--- src/rtl/alu_share_arbiter_if.sv ---
// Requester-side bus of the ALU share arbiter: per-requester request and
// response handshakes plus the shared response data word.
interface alu_share_arbiter_if #(
   parameter int N_REQ = 4
);
   logic [N_REQ-1:0]      req_valid;
   logic [N_REQ-1:0]      req_ready;
   logic [2*N_REQ-1:0]    req_sel;
   logic [16*N_REQ-1:0]   req_a;
   logic [16*N_REQ-1:0]   req_b;
   logic [N_REQ-1:0]      rsp_valid;
   logic [N_REQ-1:0]      rsp_ready;
   logic [31:0]           rsp_data;

   // Client side: issues operations and accepts results.
   modport master (
      output req_valid, req_sel, req_a, req_b, rsp_ready,
      input  req_ready, rsp_valid, rsp_data
   );

   // Arbiter side: accepts operations and returns results.
   modport slave (
      input  req_valid, req_sel, req_a, req_b, rsp_ready,
      output req_ready, rsp_valid, rsp_data
   );
endinterface

--- src/rtl/alu_share_arbiter.sv ---
// Round-robin arbiter sharing one registered ALU between N_REQ requesters.
// One operation is in flight at a time: grant, issue operands, wait for the
// ALU latency, capture the result and return it to the granted requester.
module alu_share_arbiter #(
   parameter int N_REQ   = 4,
   parameter int ALU_LAT = 1
) (
   input  logic                clk,
   input  logic                rst,
   alu_share_arbiter_if.slave  bus,
   output logic [1:0]          alu_sel,
   output logic [15:0]         alu_a,
   output logic [15:0]         alu_b,
   input  logic [31:0]         alu_r
);

   localparam int PW = (N_REQ > 1) ? $clog2(N_REQ) : 1;
   localparam int CW = (ALU_LAT > 0) ? $clog2(ALU_LAT + 1) : 1;

   typedef enum logic [1:0] {
      S_IDLE,
      S_ISSUE,
      S_WAIT,
      S_RESP
   } state_t;

   state_t          state, state_nxt;
   logic [PW-1:0]   ptr;
   logic [PW-1:0]   gnt;
   logic [CW-1:0]   cnt;
   logic [1:0]      lat_sel;
   logic [15:0]     lat_a;
   logic [15:0]     lat_b;

   logic            grant_found;
   logic [PW-1:0]   grant_idx;
   logic [PW:0]     cand;

   // Round-robin search: first valid requester at or above the pointer, wrapping.
   // NOTE: every variable assigned in a combinational block gets a default
   // first, so no path leaves it unassigned and no latch is inferred.
   always_comb begin
      grant_found = 1'b0;
      grant_idx   = '0;
      cand        = '0;
      for (int k = 0; k < N_REQ; k++) begin
         cand = (PW+1)'(ptr) + (PW+1)'(k);
         if (cand >= (PW+1)'(N_REQ))
            cand = cand - (PW+1)'(N_REQ);
         if (!grant_found && bus.req_valid[cand[PW-1:0]]) begin
            grant_found = 1'b1;
            grant_idx   = cand[PW-1:0];
         end
      end
   end

   // State register.
   // NOTE: sequential state uses non-blocking assignments so every flop
   // samples the pre-edge values regardless of statement order.
   always_ff @(posedge clk or posedge rst) begin
      if (rst)
         state <= S_IDLE;
      else
         state <= state_nxt;
   end

   // Next-state logic.
   always_comb begin
      state_nxt = state;
      case (state)
         S_IDLE:  if (grant_found)        state_nxt = S_ISSUE;
         S_ISSUE:                         state_nxt = S_WAIT;
         S_WAIT:  if (cnt == '0)          state_nxt = S_RESP;
         S_RESP:  if (bus.rsp_ready[gnt]) state_nxt = S_IDLE;
         default:                         state_nxt = S_IDLE;
      endcase
   end

   // Handshake outputs: request accept only in IDLE, response valid only in RESP.
   // req_ready is masked by rst because IDLE is also the state held in reset.
   always_comb begin
      bus.req_ready = '0;
      bus.rsp_valid = '0;
      if (state == S_IDLE && grant_found && !rst)
         bus.req_ready[grant_idx] = 1'b1;
      if (state == S_RESP)
         bus.rsp_valid[gnt] = 1'b1;
   end

   // Datapath: operand latch, ALU drive, latency counter, result capture, pointer.
   // NOTE: the datapath registers are reset too, because the ALU drive and the
   // response data must read zero while in reset.
   always_ff @(posedge clk or posedge rst) begin
      if (rst) begin
         ptr          <= '0;
         gnt          <= '0;
         cnt          <= '0;
         lat_sel      <= '0;
         lat_a        <= '0;
         lat_b        <= '0;
         alu_sel      <= '0;
         alu_a        <= '0;
         alu_b        <= '0;
         bus.rsp_data <= '0;
      end else begin
         case (state)
            S_IDLE: begin
               if (grant_found) begin
                  gnt     <= grant_idx;
                  lat_sel <= bus.req_sel[grant_idx*2 +: 2];
                  lat_a   <= bus.req_a[grant_idx*16 +: 16];
                  lat_b   <= bus.req_b[grant_idx*16 +: 16];
               end
            end
            S_ISSUE: begin
               alu_sel <= lat_sel;
               alu_a   <= lat_a;
               alu_b   <= lat_b;
               cnt     <= CW'(ALU_LAT);
            end
            S_WAIT: begin
               // Operands have been stable ALU_LAT cycles once the count hits zero.
               if (cnt == '0)
                  bus.rsp_data <= alu_r;
               else
                  cnt <= cnt - CW'(1);
            end
            S_RESP: begin
               if (bus.rsp_ready[gnt])
                  ptr <= (gnt == PW'(N_REQ - 1)) ? '0 : gnt + PW'(1);
            end
            default: ;
         endcase
      end
   end

endmodule

--- src/flat_wrapper.sv ---
// flat-port wrapper written by rule: the top's interface ports become plain ports
module alu_share_arbiter_flat 
#(
   parameter int N_REQ   = 4,
   parameter int ALU_LAT = 1
)
  (clk, rst, alu_sel, alu_a, alu_b, alu_r, bus_req_valid, bus_req_sel, bus_req_a, bus_req_b, bus_rsp_ready, bus_req_ready, bus_rsp_valid, bus_rsp_data);
  alu_share_arbiter_if #(.N_REQ(N_REQ)) bus_i ();
  input  logic clk;
  input  logic rst;
  output logic [1:0] alu_sel;
  output logic [15:0] alu_a;
  output logic [15:0] alu_b;
  input  logic [31:0] alu_r;
  input wire logic [$bits(bus_i.req_valid)-1:0] bus_req_valid;
  input wire logic [$bits(bus_i.req_sel)-1:0] bus_req_sel;
  input wire logic [$bits(bus_i.req_a)-1:0] bus_req_a;
  input wire logic [$bits(bus_i.req_b)-1:0] bus_req_b;
  input wire logic [$bits(bus_i.rsp_ready)-1:0] bus_rsp_ready;
  output wire logic [$bits(bus_i.req_ready)-1:0] bus_req_ready;
  output wire logic [$bits(bus_i.rsp_valid)-1:0] bus_rsp_valid;
  output wire logic [$bits(bus_i.rsp_data)-1:0] bus_rsp_data;
  assign bus_i.req_valid = bus_req_valid;
  assign bus_i.req_sel = bus_req_sel;
  assign bus_i.req_a = bus_req_a;
  assign bus_i.req_b = bus_req_b;
  assign bus_i.rsp_ready = bus_rsp_ready;
  assign bus_req_ready = bus_i.req_ready;
  assign bus_rsp_valid = bus_i.rsp_valid;
  assign bus_rsp_data = bus_i.rsp_data;
  alu_share_arbiter #(.N_REQ(N_REQ), .ALU_LAT(ALU_LAT)) u_core (.clk(clk), .rst(rst), .bus(bus_i), .alu_sel(alu_sel), .alu_a(alu_a), .alu_b(alu_b), .alu_r(alu_r));
endmodule
--- config.mk ---
export PLATFORM = asap7
export DESIGN_NAME = alu_share_arbiter_flat
export DESIGN_NICKNAME = d
export VERILOG_FILES = /design/src/rtl/alu_share_arbiter_if.sv /design/src/rtl/alu_share_arbiter.sv /design/src/flat_wrapper.sv
export SDC_FILE = /design/constraint.sdc
export NUM_CORES = 1
export LEC_CHECK = 0
export BUFFER_PORTS_ARGS = -buffer_cell BUFx2_ASAP7_75t_R
export CORE_MARGIN = 1.2
export CORE_UTILIZATION = 52
export CORNER = TC
export DETAILED_ROUTE_END_ITERATION = 8
export HOLD_SLACK_MARGIN = 8.0
export PLACE_DENSITY = 0.82
export SLEW_MARGIN = 20
export SYNTH_ARGS = -nofsm -noshare
export SYNTH_HDL_FRONTEND = slang
export SYNTH_SLANG_ARGS = --single-unit
--- constraint.sdc ---
# times in ps, capacitances in fF
create_clock -name clk -period 640 [get_ports clk]
set_input_delay 64 -clock clk [delete_from_list [all_inputs] [get_ports clk]]
set_output_delay 64 -clock clk [all_outputs]
set_load 5 [all_outputs]
; After elaboration in Yosys (flattened, before gate mapping)
; Cells that the tools add are included.
[totals]
out_inout_bits = 74
register_bits = 107
wordCells = 95
inputBits = 178
[op_classes]
reduce_logical = 17
magnitude_cmp = 12
add_sub_neg = 9
shifts = 3
n_bitwise = 1
eq_ne = 7
mux = 35
[ops]
columns = operator, n
row1 = variable part select 64 x 7 -> 16 bit, 2
row2 = 2-to-1 mux 2 bit, 12
row3 = less-than comparator 2 x 3 -> 1 bit (second input constant), 6
row4 = 2-to-1 mux 1 bit, 12
row5 = binary-select mux 1 bit (select 2 bit), 5
row6 = >= comparator 3 bit (second input constant), 3
row7 = 2-to-1 mux 4 bit, 2
row8 = case mux 2 bit (4 select lines), 1
row9 = variable part select 8 x 4 -> 2 bit, 1
row10 = subtractor 2 x 1 -> 2 bit (second input constant), 4
row11 = logical AND 1 bit, 7
row12 = adder 2 x 2 -> 3 bit (second input constant), 2
row13 = == test 2 bit (second input constant), 3
row14 = AND reduction 2 bit, 3
row15 = demux 1 bit (select 2 bit), 2
row16 = >= comparator 2 x 1 -> 1 bit (second input constant), 2
row17 = zero test 1 bit, 4
row18 = != test 2 x 1 -> 1 bit (second input constant), 2
row19 = adder 2 x 1 -> 3 bit (second input constant), 1
row20 = >= comparator 2 x 3 -> 1 bit (second input constant), 1
row21 = AND reduction 3 bit, 1
row22 = adder 2 x 1 -> 2 bit (second input constant), 1
row23 = == test 2 x 1 -> 1 bit (second input constant), 1
row24 = zero test 2 bit, 1
row25 = 5 further kinds, 5

; Logic depth before layout (Yosys ltp)
; Gate-level depths: netlist (run 1).
[logic_depth]
word_depth = 19
ltp_mapped = 8
depth_no_buf = 5

; Worst setup path after synthesis (run 1)
; No wires, ideal clock.
[synth_path]
path_kind = input port to output port
from = input port rst
to = output port bus_req_ready[2]
setup_slack_ps = 66.5
path_stages = 2
t_arrival_ps = 509.5
required_time_ps = 576.0
path_buffers = 0
path_cell_list = INVx1 -> AND4x1
[synth_via]
elab_chain_len = 3
[synth_lines]
columns = element, line
row1 = start: declaration, flat_wrapper.sv:10  ; input logic rst;
row2 = zero test 1 bit (no line), n/a
row3 = logical AND 1 bit, alu_share_arbiter.sv:84  ; if (state == S_IDLE && grant_found && !rst)
row4 = 2-to-1 mux 4 bit, alu_share_arbiter.sv:84
row5 = end: declaration, flat_wrapper.sv:20  ; output wire logic [$bits(bus_i.req_ready)-1:0] bus_req_ready;
; No other way between the ends.

; Worst setup path in the final report (run 1)
[layout_path]
from = register u_core.ptr[0]
to = output port bus_req_ready[0]
[layout_via]
elab_chain_len = 19
elab_cells_between_ends = 45
cone_classes = add/sub (7) / order compare (6) / mux (23) / reduce/logical (9)
[layout_lines]
columns = element, line
row1 = start: declaration, alu_share_arbiter.sv:28  ; logic [PW-1:0] ptr;
row2 = start signal: assignment, alu_share_arbiter.sv:130  ; ptr <= (gnt == PW'(N_REQ - 1)) ? '0 : gnt + PW'(1);
row3 = branches (longest 18 deep; another with adder 2 x 1 -> 3 bit), n/a
row4 = 2-to-1 mux 4 bit (*), alu_share_arbiter.sv:84
; Every way passes the cells marked *. The select of a mux whose other input is x is not followed.

==> results of run 1 <==
## worst max path at each step
stage / startpoint / to / slack, ps / depth (start not counted)
after floorplan: rst / bus_req_ready[2] / 67 / 2
after global placement: bus_req_valid[3] / u_core.lat_a[13] / 198 / 7
after detailed placement: bus_req_valid[3] / u_core.lat_a[10] / 193 / 7
after CTS: u_core.ptr[0] / bus_req_ready[0] / 156 / 6
after global routing: u_core.ptr[0] / bus_req_ready[0] / 140 / 6
final: u_core.ptr[0] / bus_req_ready[0] / 154 / 6
## layer usage
metal	wire length (µm)	track usage	share of wire
M7	0	0	0
M6	0	0	0
M5	153	0.04439	0.061
M4	436	0.04990	0.18
M3	1113	0.2174	0.45
M2	787	0.2690	0.32
## cells by family after synthesis
logic type / after synthesis / synth area share
flops: 107 / 0.4327
fa+ha+maj: 1 / 0.001400
xor+xnor: 1 / 0.001711
simple gates: 161 / 0.1596
other cells: 1 / 0.0004666
buf+inv: 150 / 0.09969
compound gates: 257 / 0.3045
## metrics by stage
step / instance area, µm² / cells
after floorplan: 98.39 / 784
after global placement: 114.6 / 1073
after detailed placement: 114.9 / 1075
after CTS: 116.7 / 1090
after global routing: 117.4 / 1092
final: 117.4 / 1092
## worst max-delay path, cell delays in order, from the launching register on
cell,delay (ps)
DFFASRHQNx1,89
AOI221x1,33
BUFx3,51
OA21x2,83
OR4x1,57
INVx2,9
BUFx2,27
## sequential cells by signal, summed over array words and instances, names as in the netlist
name                 flops
u_core.lat_b            16
u_core.cnt               1
u_core.alu_a            16
u_core.lat_sel           2
u_core.alu_sel           2
u_core.lat_a            16
u_core.alu_b            16
u_core.state             2
u_core.bus.rsp_data     32
u_core.ptr               2
u_core.gnt               2
## layout make-up
cell class,count,area (µm²),share of cell area
Timing Repair Buffer,264,20.08,0.1711
Clock inverter,2,0.2041,0.001739
Clock buffer,13,1.575,0.01342
Sequential cell,107,40.56,0.3456
Multi-Input combinational cell,420,43.80,0.3732
Inverter,81,3.601,0.03069
Tie cell,107,4.680,0.03988
Tap cell,98,2.858,0.02435
## power breakdown
part	internal, µW	leakage (µW)	switching (µW)
Combinational	326	0.0581	402
Clock	47.2	0.00225	64.7
Sequential	353	0.0201	87.0
Total	726	0.0805	554
## cell usage after synthesis
master	number	area share
OA21x2	39	0.042
OR4x1	38	0.041
AO221x1	1	0.0016
AOI221x1	2	0.0044
AO22x2	1	0.0016
AND4x1	2	0.0022
INVx2	2	0.0012
NOR2x1	2	0.0019
XOR2x2	1	0.0017
AOI21x1	35	0.044
BUFx2	48	0.037
AO221x2	1	0.0017
NAND2x2	1	0.0016
OAI21x1	1	0.0012
AND3x1	38	0.035
DFFASRHQNx1	107	0.43
AO21x1	39	0.036
BUFx4f	1	0.0012
OR2x2	1	0.00093
NAND3x2	1	0.0031
OR3x1	1	0.00093
BUFx3	13	0.012
OA211x2	138	0.17
INVx1	79	0.037
OR3x2	1	0.0011
AND3x2	1	0.0011
NAND2x1	73	0.068
BUFx6f	7	0.011
MAJx2	1	0.0014
AND2x2	2	0.0019
TIEHIx1	1	0.00047
## cells in the final DEF, fill, tap and decap left out, types with 2 or more instances in the layout
cell	instances
BUFx10	2
NAND2x1	73
OR4x1	38
AOI21x1	35
OA21x2	39
TIEHIx1	107
BUFx16f	2
AND3x1	38
BUFx6f	3
AND4x1	2
DFFASRHQNx1	107
BUFx3	8
AOI221x1	2
NOR2x1	2
INVx2	2
OA211x2	138
INVx1	78
AND2x2	2
AO21x1	39
BUFx2	252
BUFx4	9
==> metrics.md, run 1 <==
| Metric | Value |
|---|---|
| WP data required | 576 ps |
| FF+latch count, synth | between 100 and 150 |
| Status | completed |
| Clock latency at the later pin of the worst-skew pair | approximately 67 ps |
| Fin. max-slew vios | 0 |
| Postcts setup bufs | 0 |
| Total chip power | approximately 1300 µW |
| Hold Buf Count CTS | 0 |
| GR Overflow Total | 0 |
| Clk slew on worst S/H paths | just over 30 ps |
| Clk sinks | around 110 |
| CP arrival | 422 ps |
| Fmax achieved | roughly 2100 MHz |
| Final setup skew | approximately 5.6 ps |
| Hold path cells | 2 |
| Die area | 250.5 µm² |
| R2R cell count | 4 |
| Antenna diodes | 0 |
| Synth Area per Inst | around 0.14 µm² |
| Leakage power | about 0.08 µW |
| Vias in the first global route | a little over 7,000 |
| Die Ht | roughly 16 µm |
| WL final | 2490 µm |
| Max-slew headroom | 0.2621 |
| Clock Tree Root | BUFx4 |
| Buffers on Ports | ~250 |
| CP Class | reg2out |
| Final WS setup | ~150 ps |
| Global-route wire length before repair | about 3800 µm |
| Fraction of layout cells with a size suffix above 1 | 0.4728 |
| Final setup violation count | 0 |
| Core Area | approximately 180 µm² |
| Setup TNS | 0 ps |
| Period utilization | 0.7587 |
| Pwr Density | about 11,000 nW/µm² |
| GRT Total Usage | 0.1175 |
| Starting Density | 0.5313 |
| Post-Route Utilization | 0.6650 |
| RSZ-0062 raised after global routing | false |
| Final ANT Viol Nets | 0 |
| Area delta synth->final | 25.18% |
| Post-synthesis cell type count | 31 |
| DR DRC count | 0 |
| Die width | 15.83 µm |
| Post_cts resized | 0 |
| Initial drt markers | between 200 and 250 |
| Flop2flop setup slack | roughly 210 ps |
| Io pins | roughly 250 |
| Yosys synthesis warning count | 1 |
| Final hold slack | approximately 15 ps |
| CTS buffer count | 9 |
| Hold EP | u_core.bus.rsp_data[20] |
| Mapped Cells | between 600 and 700 |
| Pin count of the biggest net entering global routing | 76 |
| Gpl congestion | a little under 0.6 |
| Max-Cap Viols | 0 |
| HP Class | in2reg |
| Htree depth | 3 |
| Hpwl dp | about 1800 µm |
| Reg-to-Reg End | u_core.lat_b[3] |
| Slew @ Worst Pin | ~240 ps |
| CP startpoint kind | register |
| DRT Pass-1 Iters | 4 |
| RR Startpoint | u_core.state[1] |
| Total Nets Final | 1,168 |
| Total of fill cells in the finished design | 990 |
| Post-synthesis sequential area ratio | 0.4327 |
| CTS tree | built |
| Post-DR wirelength/cell | approximately 2.3 µm |
| Core Rows | a little under 50 |
| DP Worst Slack | between 150 and 200 ps |
| Crit path capture type | output pin |
| Area of the mapped netlist | between 90 and 100 µm² |
| Clk buf depth | 2 |
| Final Hold Viols | 0 |
| CP Max Fanout | 37 |
| DR vias/cell | approximately 7.3 |
| Final Critical Period | approximately 500 ps |
| Via Count | approximately 8,000 |
| Hold Startpoint | alu_r[20] |
| Max VDD drop | 3.709 mV |
Power figures use the tool's default switching activity.
==> run 2, diff against run 1 <==
--- a/config.mk
+++ b/config.mk
@@ -5,9 +5,10 @@
 export SDC_FILE = /design/constraint.sdc
 export NUM_CORES = 1
 export LEC_CHECK = 0
+export ABC_AREA = 1
 export BUFFER_PORTS_ARGS = -buffer_cell BUFx2_ASAP7_75t_R
 export CORE_MARGIN = 1.2
-export CORE_UTILIZATION = 52
+export CORE_UTILIZATION = 53
 export CORNER = TC
 export DETAILED_ROUTE_END_ITERATION = 8
 export HOLD_SLACK_MARGIN = 8.0
==> constraint.sdc (replaced) <==
# times in ps, capacitances in fF
create_clock -name clk -period 480 [get_ports clk]
set_input_delay 48 -clock clk [delete_from_list [all_inputs] [get_ports clk]]
set_output_delay 48 -clock clk [all_outputs]
set_load 5 [all_outputs]
==> metrics.md, run 2 <==
| Metric | Value |
|---|---|
| Core Area | 192.6 µm² (+9.1%) |
| Hold path cells | 3 (+1) |
| Adder-cell share of the synthesized area | 0 (-0.001400) |
| DRT Pass-1 Iters | 4 (unchanged) |
| Final Critical Period | between 400 and 500 ps |
| Critical path, cell by cell | BUFx6f, XOR2x2, INVx2, NAND2x1, NAND2x2, OAI21x1, OAI21x1, INVx1, AND3x1, BUFx2 |
| CP Class | reg2out |
| GR Overflow Total | 0 (unchanged) |
| Final setup skew | 5.378 ps (-0.2359 ps) |
| Via Count | 8,276 (+3.6%) |
| Post-synthesis simple-gate area fraction | 0.2518 (+0.09222) |
| Top reg by flops | u_core.bus.rsp_data |
| Commonest non-fill, non-tap cell in the layout | BUFx2 |
| Final ANT Viol Nets | 0 (unchanged) |
| Htree depth | 3 (unchanged) |
| Largest register FFs | 32 (unchanged) |
| Area delta synth->final | 29.76% |
| Mapped Cells | 809 (+19%) |
| Flop2flop setup slack | 59 ps (-148 ps) |
| Pwr Density | 16,780 nW/µm² (+54%) |
| Die Ht | 16.44 µm (+3.8%) |
| Die width | 16.44 µm (+3.8%) |
| Max-Cap Viols | 0 (unchanged) |
| WL final | 2497 µm (+0.28%) |
| Total chip power | 2273 µW (+78%) |
| Post-synthesis cell type count | 26 (-16%) |
| Most instantiated library cell after synthesis | INVx1 |
| Clk buf depth | 2 (unchanged) |
| Final setup violation count | 0 (unchanged) |
| Crit path capture type | output pin |
| Gpl congestion | 0.5409 (-7.3%) |
| Synth Area per Inst | 0.1291 µm² (-6.7%) |
| HP Class | in2reg |
| Post-synth top area share | 0.3885 (-0.04417) |
| Core Rows | 51 (+4.1%) |
| Worst path slowest cell | DFFASRHQNx1 |
| Fraction of layout cells with a size suffix above 1 | 0.3110 (-0.1618) |
| Top_reg_cell synth | DFFASRHQNx1 |
| CP arrival | 403 ps (-18 ps) |
| Max-slew headroom | 0.2942 (+0.03212) |
| Largest family of logic cells by synthesized area | simple AND/OR/NAND/NOR gates |
| RSZ-0062 raised after global routing | false |
| Crit-path most repeated cell | OAI21x1 |
| Clock latency at the later pin of the worst-skew pair | 68 ps (about the same) |
| CTS buffer count | 9 (unchanged) |
| Total Nets Final | 1,398 (+20%) |
| Global-route wire length before repair | 3939 µm (+4.9%) |
| R2R cell count | 12 (+8) |
| Area contributors post-synth | DFFASRHQNx1 (39%), OAI21x1 (12%), NOR2x1 (11%) |
| Area of the mapped netlist | 104.4 µm² (+11%) |
| Slew @ Worst Pin | 225.9 ps (-10.28 ps) |
| Hpwl dp | 1893 µm (+3.1%) |
| Clock Tree Root | BUFx4 |
| FF+latch count, synth | 107 (unchanged) |
| Yosys synthesis warning count | 1 (unchanged) |
| CP startpoint kind | register |
| Post-synthesis sequential area ratio | 0.3885 (-0.04417) |
| Clk sinks | 107 (unchanged) |
| Period utilization | 0.9405 |
| Setup TNS | 0 ps (unchanged) |
| Max incr delay on CP | 65 ps (-25 ps) |
| Initial drt markers | 123 (-47%) |
| Fin. max-slew vios | 0 (unchanged) |
| DR vias/cell | 6.237 (-15%) |
| Compound-Gate Fraction of Synth Area | 0.2514 (-0.05315) |
| Area share of xor/xnor cells in the synthesized design | 0.001536 (-0.0001746) |
| Die area | 270.1 µm² (+7.8%) |
| Io pins | 252 (unchanged) |
| Most frequent cells in the layout | BUFx2 (314), INVx1 (147), NOR2x1 (127) |
| Post-DR wirelength/cell | 1.882 µm (-17%) |
| DR DRC count | 0 (unchanged) |
| Leakage power | 0.08606 µW (+6.9%) |
| Synth area leader | DFFASRHQNx1 |
| Vias in the first global route | 8,145 (+14%) |
| Post-synth top cells | INVx1 (150), NOR2x1 (127), DFFASRHQNx1 (107) |
| Async S/R FF share, synth | 1.000 (unchanged) |
| Total of fill cells in the finished design | 1,007 (+1.7%) |
| Buffers on Ports | 251 (unchanged) |
| Final hold slack | 12.05 ps (-3.028 ps) |
| Post_cts resized | 0 (unchanged) |
| Pin count of the biggest net entering global routing | 65 (-14%) |
| CTS tree | built |
| Fmax achieved | ~2200 MHz |
| GRT Total Usage | 0.1136 (-0.003958) |
| Max VDD drop | 9.588 mV (+160%) |
| Antenna diodes | 0 (unchanged) |
| Starting Density | 0.5421 (+0.01086) |
| WP data required | 432 ps (-144 ps) |
| Status | completed |
| Final Hold Viols | 0 (unchanged) |
| CP Max Fanout | 10 (-73%) |
| Clk slew on worst S/H paths | 32 ps (about the same) |
[run 2: cell count changes after synthesis, sizes merged, moves of 25 or more]
cell,delta
NOR2,+125
AO21,+35
INV,+72
OR4,-38
NAND3,+32
OAI21,+104
AOI211,+31
OA211,-137
OA21,-37
AND3,-25
[run 2: routing by layer]
layer,routed length (µm),part of all wire,vias to the layer above,global-route usage
M6,0,0,0,0
M7,0,0,-,0
M3,1156,0.46,604,0.2229
M5,139,0.056,0,0.04116
M1,-,-,3253,-
M2,810,0.32,4294,0.2476
M4,391,0.16,125,0.04663
[run 2: power by group]
part           internal (µW)  switching, µW  leakage (µW)
clock network           61.4           90.6       0.00232
logic                    551           1050        0.0656
registers                439           77.6        0.0181
[run 2: cells by family (layout without fill, tap and decap cells)]
family / Yosys count / after routing
xor+xnor: 1 / 1
flops: 107 / 107
other cells: 1 / 107
compound gates: 228 / 228
buf+inv: 202 / 512
simple gates: 270 / 270
[run 2: worst paths after layout]
path | endpoint | from
worst min-delay path | u_core.bus.rsp_data[20] | alu_r[20]
max in group asynchronous | u_core.lat_b[11] | rst
worst max-delay path | bus_req_ready[1] | u_core.ptr[0]
worst max register to register | u_core.lat_b[13] | u_core.ptr[0]
worst min register to register | u_core.alu_b[5] | u_core.lat_b[5]
min in group asynchronous | u_core.alu_b[12] | rst
[run 2: final cells by class]
type | count | area [µm²] | share of cell area
clock inverters | 4 | 0.3791 | 0.002798
flip-flops and latches | 107 | 40.56 | 0.2994
well taps | 102 | 2.974 | 0.02195
multi-input cells | 499 | 52.69 | 0.3889
inverters | 153 | 6.823 | 0.05037
repair buffers | 343 | 25.89 | 0.1911
tie cells | 107 | 4.680 | 0.03455
clock buffers | 12 | 1.473 | 0.01087
[run 2: what timing repair did]
item,in CTS,in global routing
hold endpoints to repair,63,0
setup endpoints to repair,4,2
hold buffers,63,0
setup buffers,2,2
[run 2: metrics by stage]
step | std cells | setup slack [ps] | area (µm²) | utilization
after floorplan | 915 | 94.26 | 109.1 | -
after global placement | 1244 | 52.32 | 128.6 | 0.6679
after detailed placement | 1244 | 44.48 | 128.6 | 0.6679
after CTS | 1325 | 14.58 | 135.3 | 0.7026
after global routing | 1327 | 5.104 | 135.5 | 0.7035
final | 1327 | 28.57 | 135.5 | 0.7035
[run 2: worst max-delay path: cells and delay by family (launching register included)]
kind            cells  cell delay, ps
buf+inv             4              91
xor+xnor            1              45
compound gates      2              56
simple gates        3              75
flops               1              65
==> run 3, diff against run 2 <==
--- a/config.mk
+++ b/config.mk
@@ -8,12 +8,11 @@
 export ABC_AREA = 1
 export BUFFER_PORTS_ARGS = -buffer_cell BUFx2_ASAP7_75t_R
 export CORE_MARGIN = 1.2
-export CORE_UTILIZATION = 53
+export CORE_UTILIZATION = 50
 export CORNER = TC
 export DETAILED_ROUTE_END_ITERATION = 8
 export HOLD_SLACK_MARGIN = 8.0
-export PLACE_DENSITY = 0.82
-export SLEW_MARGIN = 20
+export PLACE_DENSITY = 0.78
 export SYNTH_ARGS = -nofsm -noshare
 export SYNTH_HDL_FRONTEND = slang
 export SYNTH_SLANG_ARGS = --single-unit
==> metrics.md, run 3 (synthesized netlist as in run 2, its figures left out) <==
| Metric | Value |
|---|---|
| Status | completed |
| CP Class | reg2out |
| Clock Tree Root | BUFx4 |
| DR vias/cell | 6.381 (+2.3%) |
| GRT Total Usage | 0.1076 (-0.006006) |
| Total chip power | 2269 µW (-0.18%) |
| Clk buf depth | 2 (unchanged) |
| Total of fill cells in the finished design | 1,065 (+5.8%) |
| Setup TNS | 0 ps (unchanged) |
| Worst path slowest cell | DFFASRHQNx1 |
| Fin. max-slew vios | 0 (unchanged) |
| Final Critical Period | 463.5 ps (+12.09 ps) |
| Max VDD drop | 8.117 mV (-15%) |
| Most frequent cells in the layout | BUFx2 (315), INVx1 (147), NOR2x1 (126) |
| WL final | 2521 µm (+0.96%) |
| CP Max Fanout | 9 (-1) |
| Clk sinks | 107 (unchanged) |
| Layout Cells excl Fill | 1,325 (-0.15%) |
| Register area | 40.56 µm² (unchanged) |
| HP Class | in2reg |
| Placed cells | 1,245 (+0.080%) |
| Hold Startpoint | alu_r[25] |
| Pin count of the biggest net entering global routing | 65 (unchanged) |
| GR Util M4 | 0.03410 (-0.01253) |
| Htree depth | 3 (unchanged) |
| Antenna diodes | 0 (unchanged) |
| Fraction of layout cells with a size suffix above 1 | 0.3096 (-0.001438) |
| DP Worst Slack | 46.28 ps (+1.801 ps) |
| Buffers on Ports | 251 (unchanged) |
| Final Hold Viols | 0 (unchanged) |
| Largest register FFs | 32 (unchanged) |
| GRT busiest layer | M2 |
| WP buf/inv | 4 (unchanged) |
| Critical path, cell by cell | BUFx6f, XOR2x2, INVx2, NAND2x1, NAND2x2, OAI21x1, OAI21x1, INVx1, AND3x1, BUFx2 |
| CP startpoint kind | register |
| Crit path capture type | output pin |
| Flop2flop setup slack | 70 ps (+11 ps) |
| Total Nets Final | 1,394 (-0.29%) |
| CTS buffer count | 9 (unchanged) |
| Launch point of the critical path | u_core.ptr[0] |
| Leakage power | 0.08592 µW (-0.17%) |
| Final setup skew | 5.264 ps (-0.1145 ps) |
| Final hold slack | 12.90 ps (+0.8466 ps) |
| Max-Cap Viols | 0 (unchanged) |
| Crit path depth | 10 (unchanged) |
| CP arrival | 416 ps (+12 ps) |
| Fmax achieved | 2157 MHz (-2.6%) |
| Reg-to-Reg End | u_core.lat_b[14] |
| Die area | 283.9 µm² (+5.1%) |
| Initial drt markers | 170 (+38%) |
| Core Rows | 52 (+2.0%) |
| RR Startpoint | u_core.ptr[0] |
| Slew @ Worst Pin | 219.5 ps (-6.362 ps) |
| Wire length on M4 | 330 µm (-16%) |
| Pwr Density | 16,740 nW/µm² (-0.23%) |
| Period utilization | 0.9657 (+0.02518) |
| Wl on M2 | 916 µm (+13%) |
| Top reg by flops | u_core.bus.rsp_data |
| Clock latency at the later pin of the worst-skew pair | 68 ps (about the same) |
| GR Layer Usage M2 | 0.2519 (+0.004304) |
| Final ANT Viol Nets | 0 (unchanged) |
| Area delta synth->final | 29.83% (about the same) |
| DRT Pass-1 Iters | 3 (-1) |
| Via Count | 8,455 (+2.2%) |
| Starting Density | 0.5177 (-0.02442) |
| R2R cell count | 12 (unchanged) |
| Max incr delay on CP | 65 ps (about the same) |
| Io pins | 252 (unchanged) |
| GR Overflow Total | 0 (unchanged) |
| DR DRC count | 0 (unchanged) |
| Post-DR wirelength/cell | 1.903 µm (+1.1%) |
| Final WS setup | 16.48 ps (-12.09 ps) |
| Global-route wire length before repair | 3943 µm (+0.10%) |
| Final setup violation count | 0 (unchanged) |
| Vias in the first global route | 7,994 (-1.9%) |
| Footprint of the multi-input gates | 52.75 µm² (+0.11%) |
| Critical path's top delay family | buffers and inverters |
| RSZ-0062 raised after global routing | false |
| Hpwl dp | 1904 µm (+0.58%) |
| Wire length on M3 | 1142 µm (-1.2%) |
| Die width | 16.85 µm (+2.5%) |
| Die Ht | 16.85 µm (+2.5%) |
| Commonest non-fill, non-tap cell in the layout | BUFx2 |
| Gpl congestion | 0.5342 (-1.2%) |
| Max-slew headroom | 0.3141 (+0.01988) |
| WP data required | 432 ps (about the same) |
| Crit-path most repeated cell | OAI21x1 |
| Core Area | 201.7 µm² (+4.7%) |
| Worst setup path endpoint | bus_req_ready[1] |
| CTS tree | built |
| GRT M3 Usage | 0.2039 (-0.01896) |
| Clk slew on worst S/H paths | 32 ps (about the same) |
run 3: layout make-up:
class | count | share of cell area
Inverter | 153 | 0.05034
Sequential cell | 107 | 0.2992
Timing Repair Buffer | 339 | 0.1897
Multi-Input combinational cell | 499 | 0.3892
Clock inverter | 4 | 0.004302
Tie cell | 107 | 0.03453
Clock buffer | 12 | 0.01033
Tap cell | 104 | 0.02237
run 3: tightest hold or removal path, stage by stage:
cell and delay [ps]:
BUFx2 15, BUFx2 17, AO21x1 20
run 3: how the worst min path moves through the flow:
stage                         endpoint  slack, ps  cells past startpoint
5_1_grt         u_core.bus.rsp_data[2]          9                      3
3_3_place_gp           u_core.lat_b[7]         70                      3
4_1_cts        u_core.bus.rsp_data[25]         10                      3
6_report       u_core.bus.rsp_data[25]         13                      3
2_1_floorplan   u_core.bus.rsp_data[0]         56                      1
3_5_place_dp           u_core.lat_b[7]         70                      3
run 3: per-layer routing:
metal  up-vias  part of all wire
M1        3245                 -
M2        4459              0.36
M3         631              0.45
M4         120              0.13
M5           0             0.052
M6           0                 0
M7           -                 0
run 3: power breakdown:
part	switching [µW]	internal [µW]	total, µW
logic	1060	546	1600
registers	76.8	439	516
clock network	90.4	58.2	149
run 3: what timing repair did:
item	CTS	global route
pin swaps	0	1
endpoints found under the hold margin	63	0
resized for setup	0	1
setup buffers	1	0
endpoints found under the setup margin	4	4
hold buffers	63	0
run 3: stage by stage:
step / cell area [µm²] / util
after floorplan: 109.1 / -
after global routing: 135.6 / 0.6721
final: 135.6 / 0.6721
after CTS: 135.5 / 0.6718
after global placement: 128.8 / 0.6385
after detailed placement: 128.8 / 0.6385
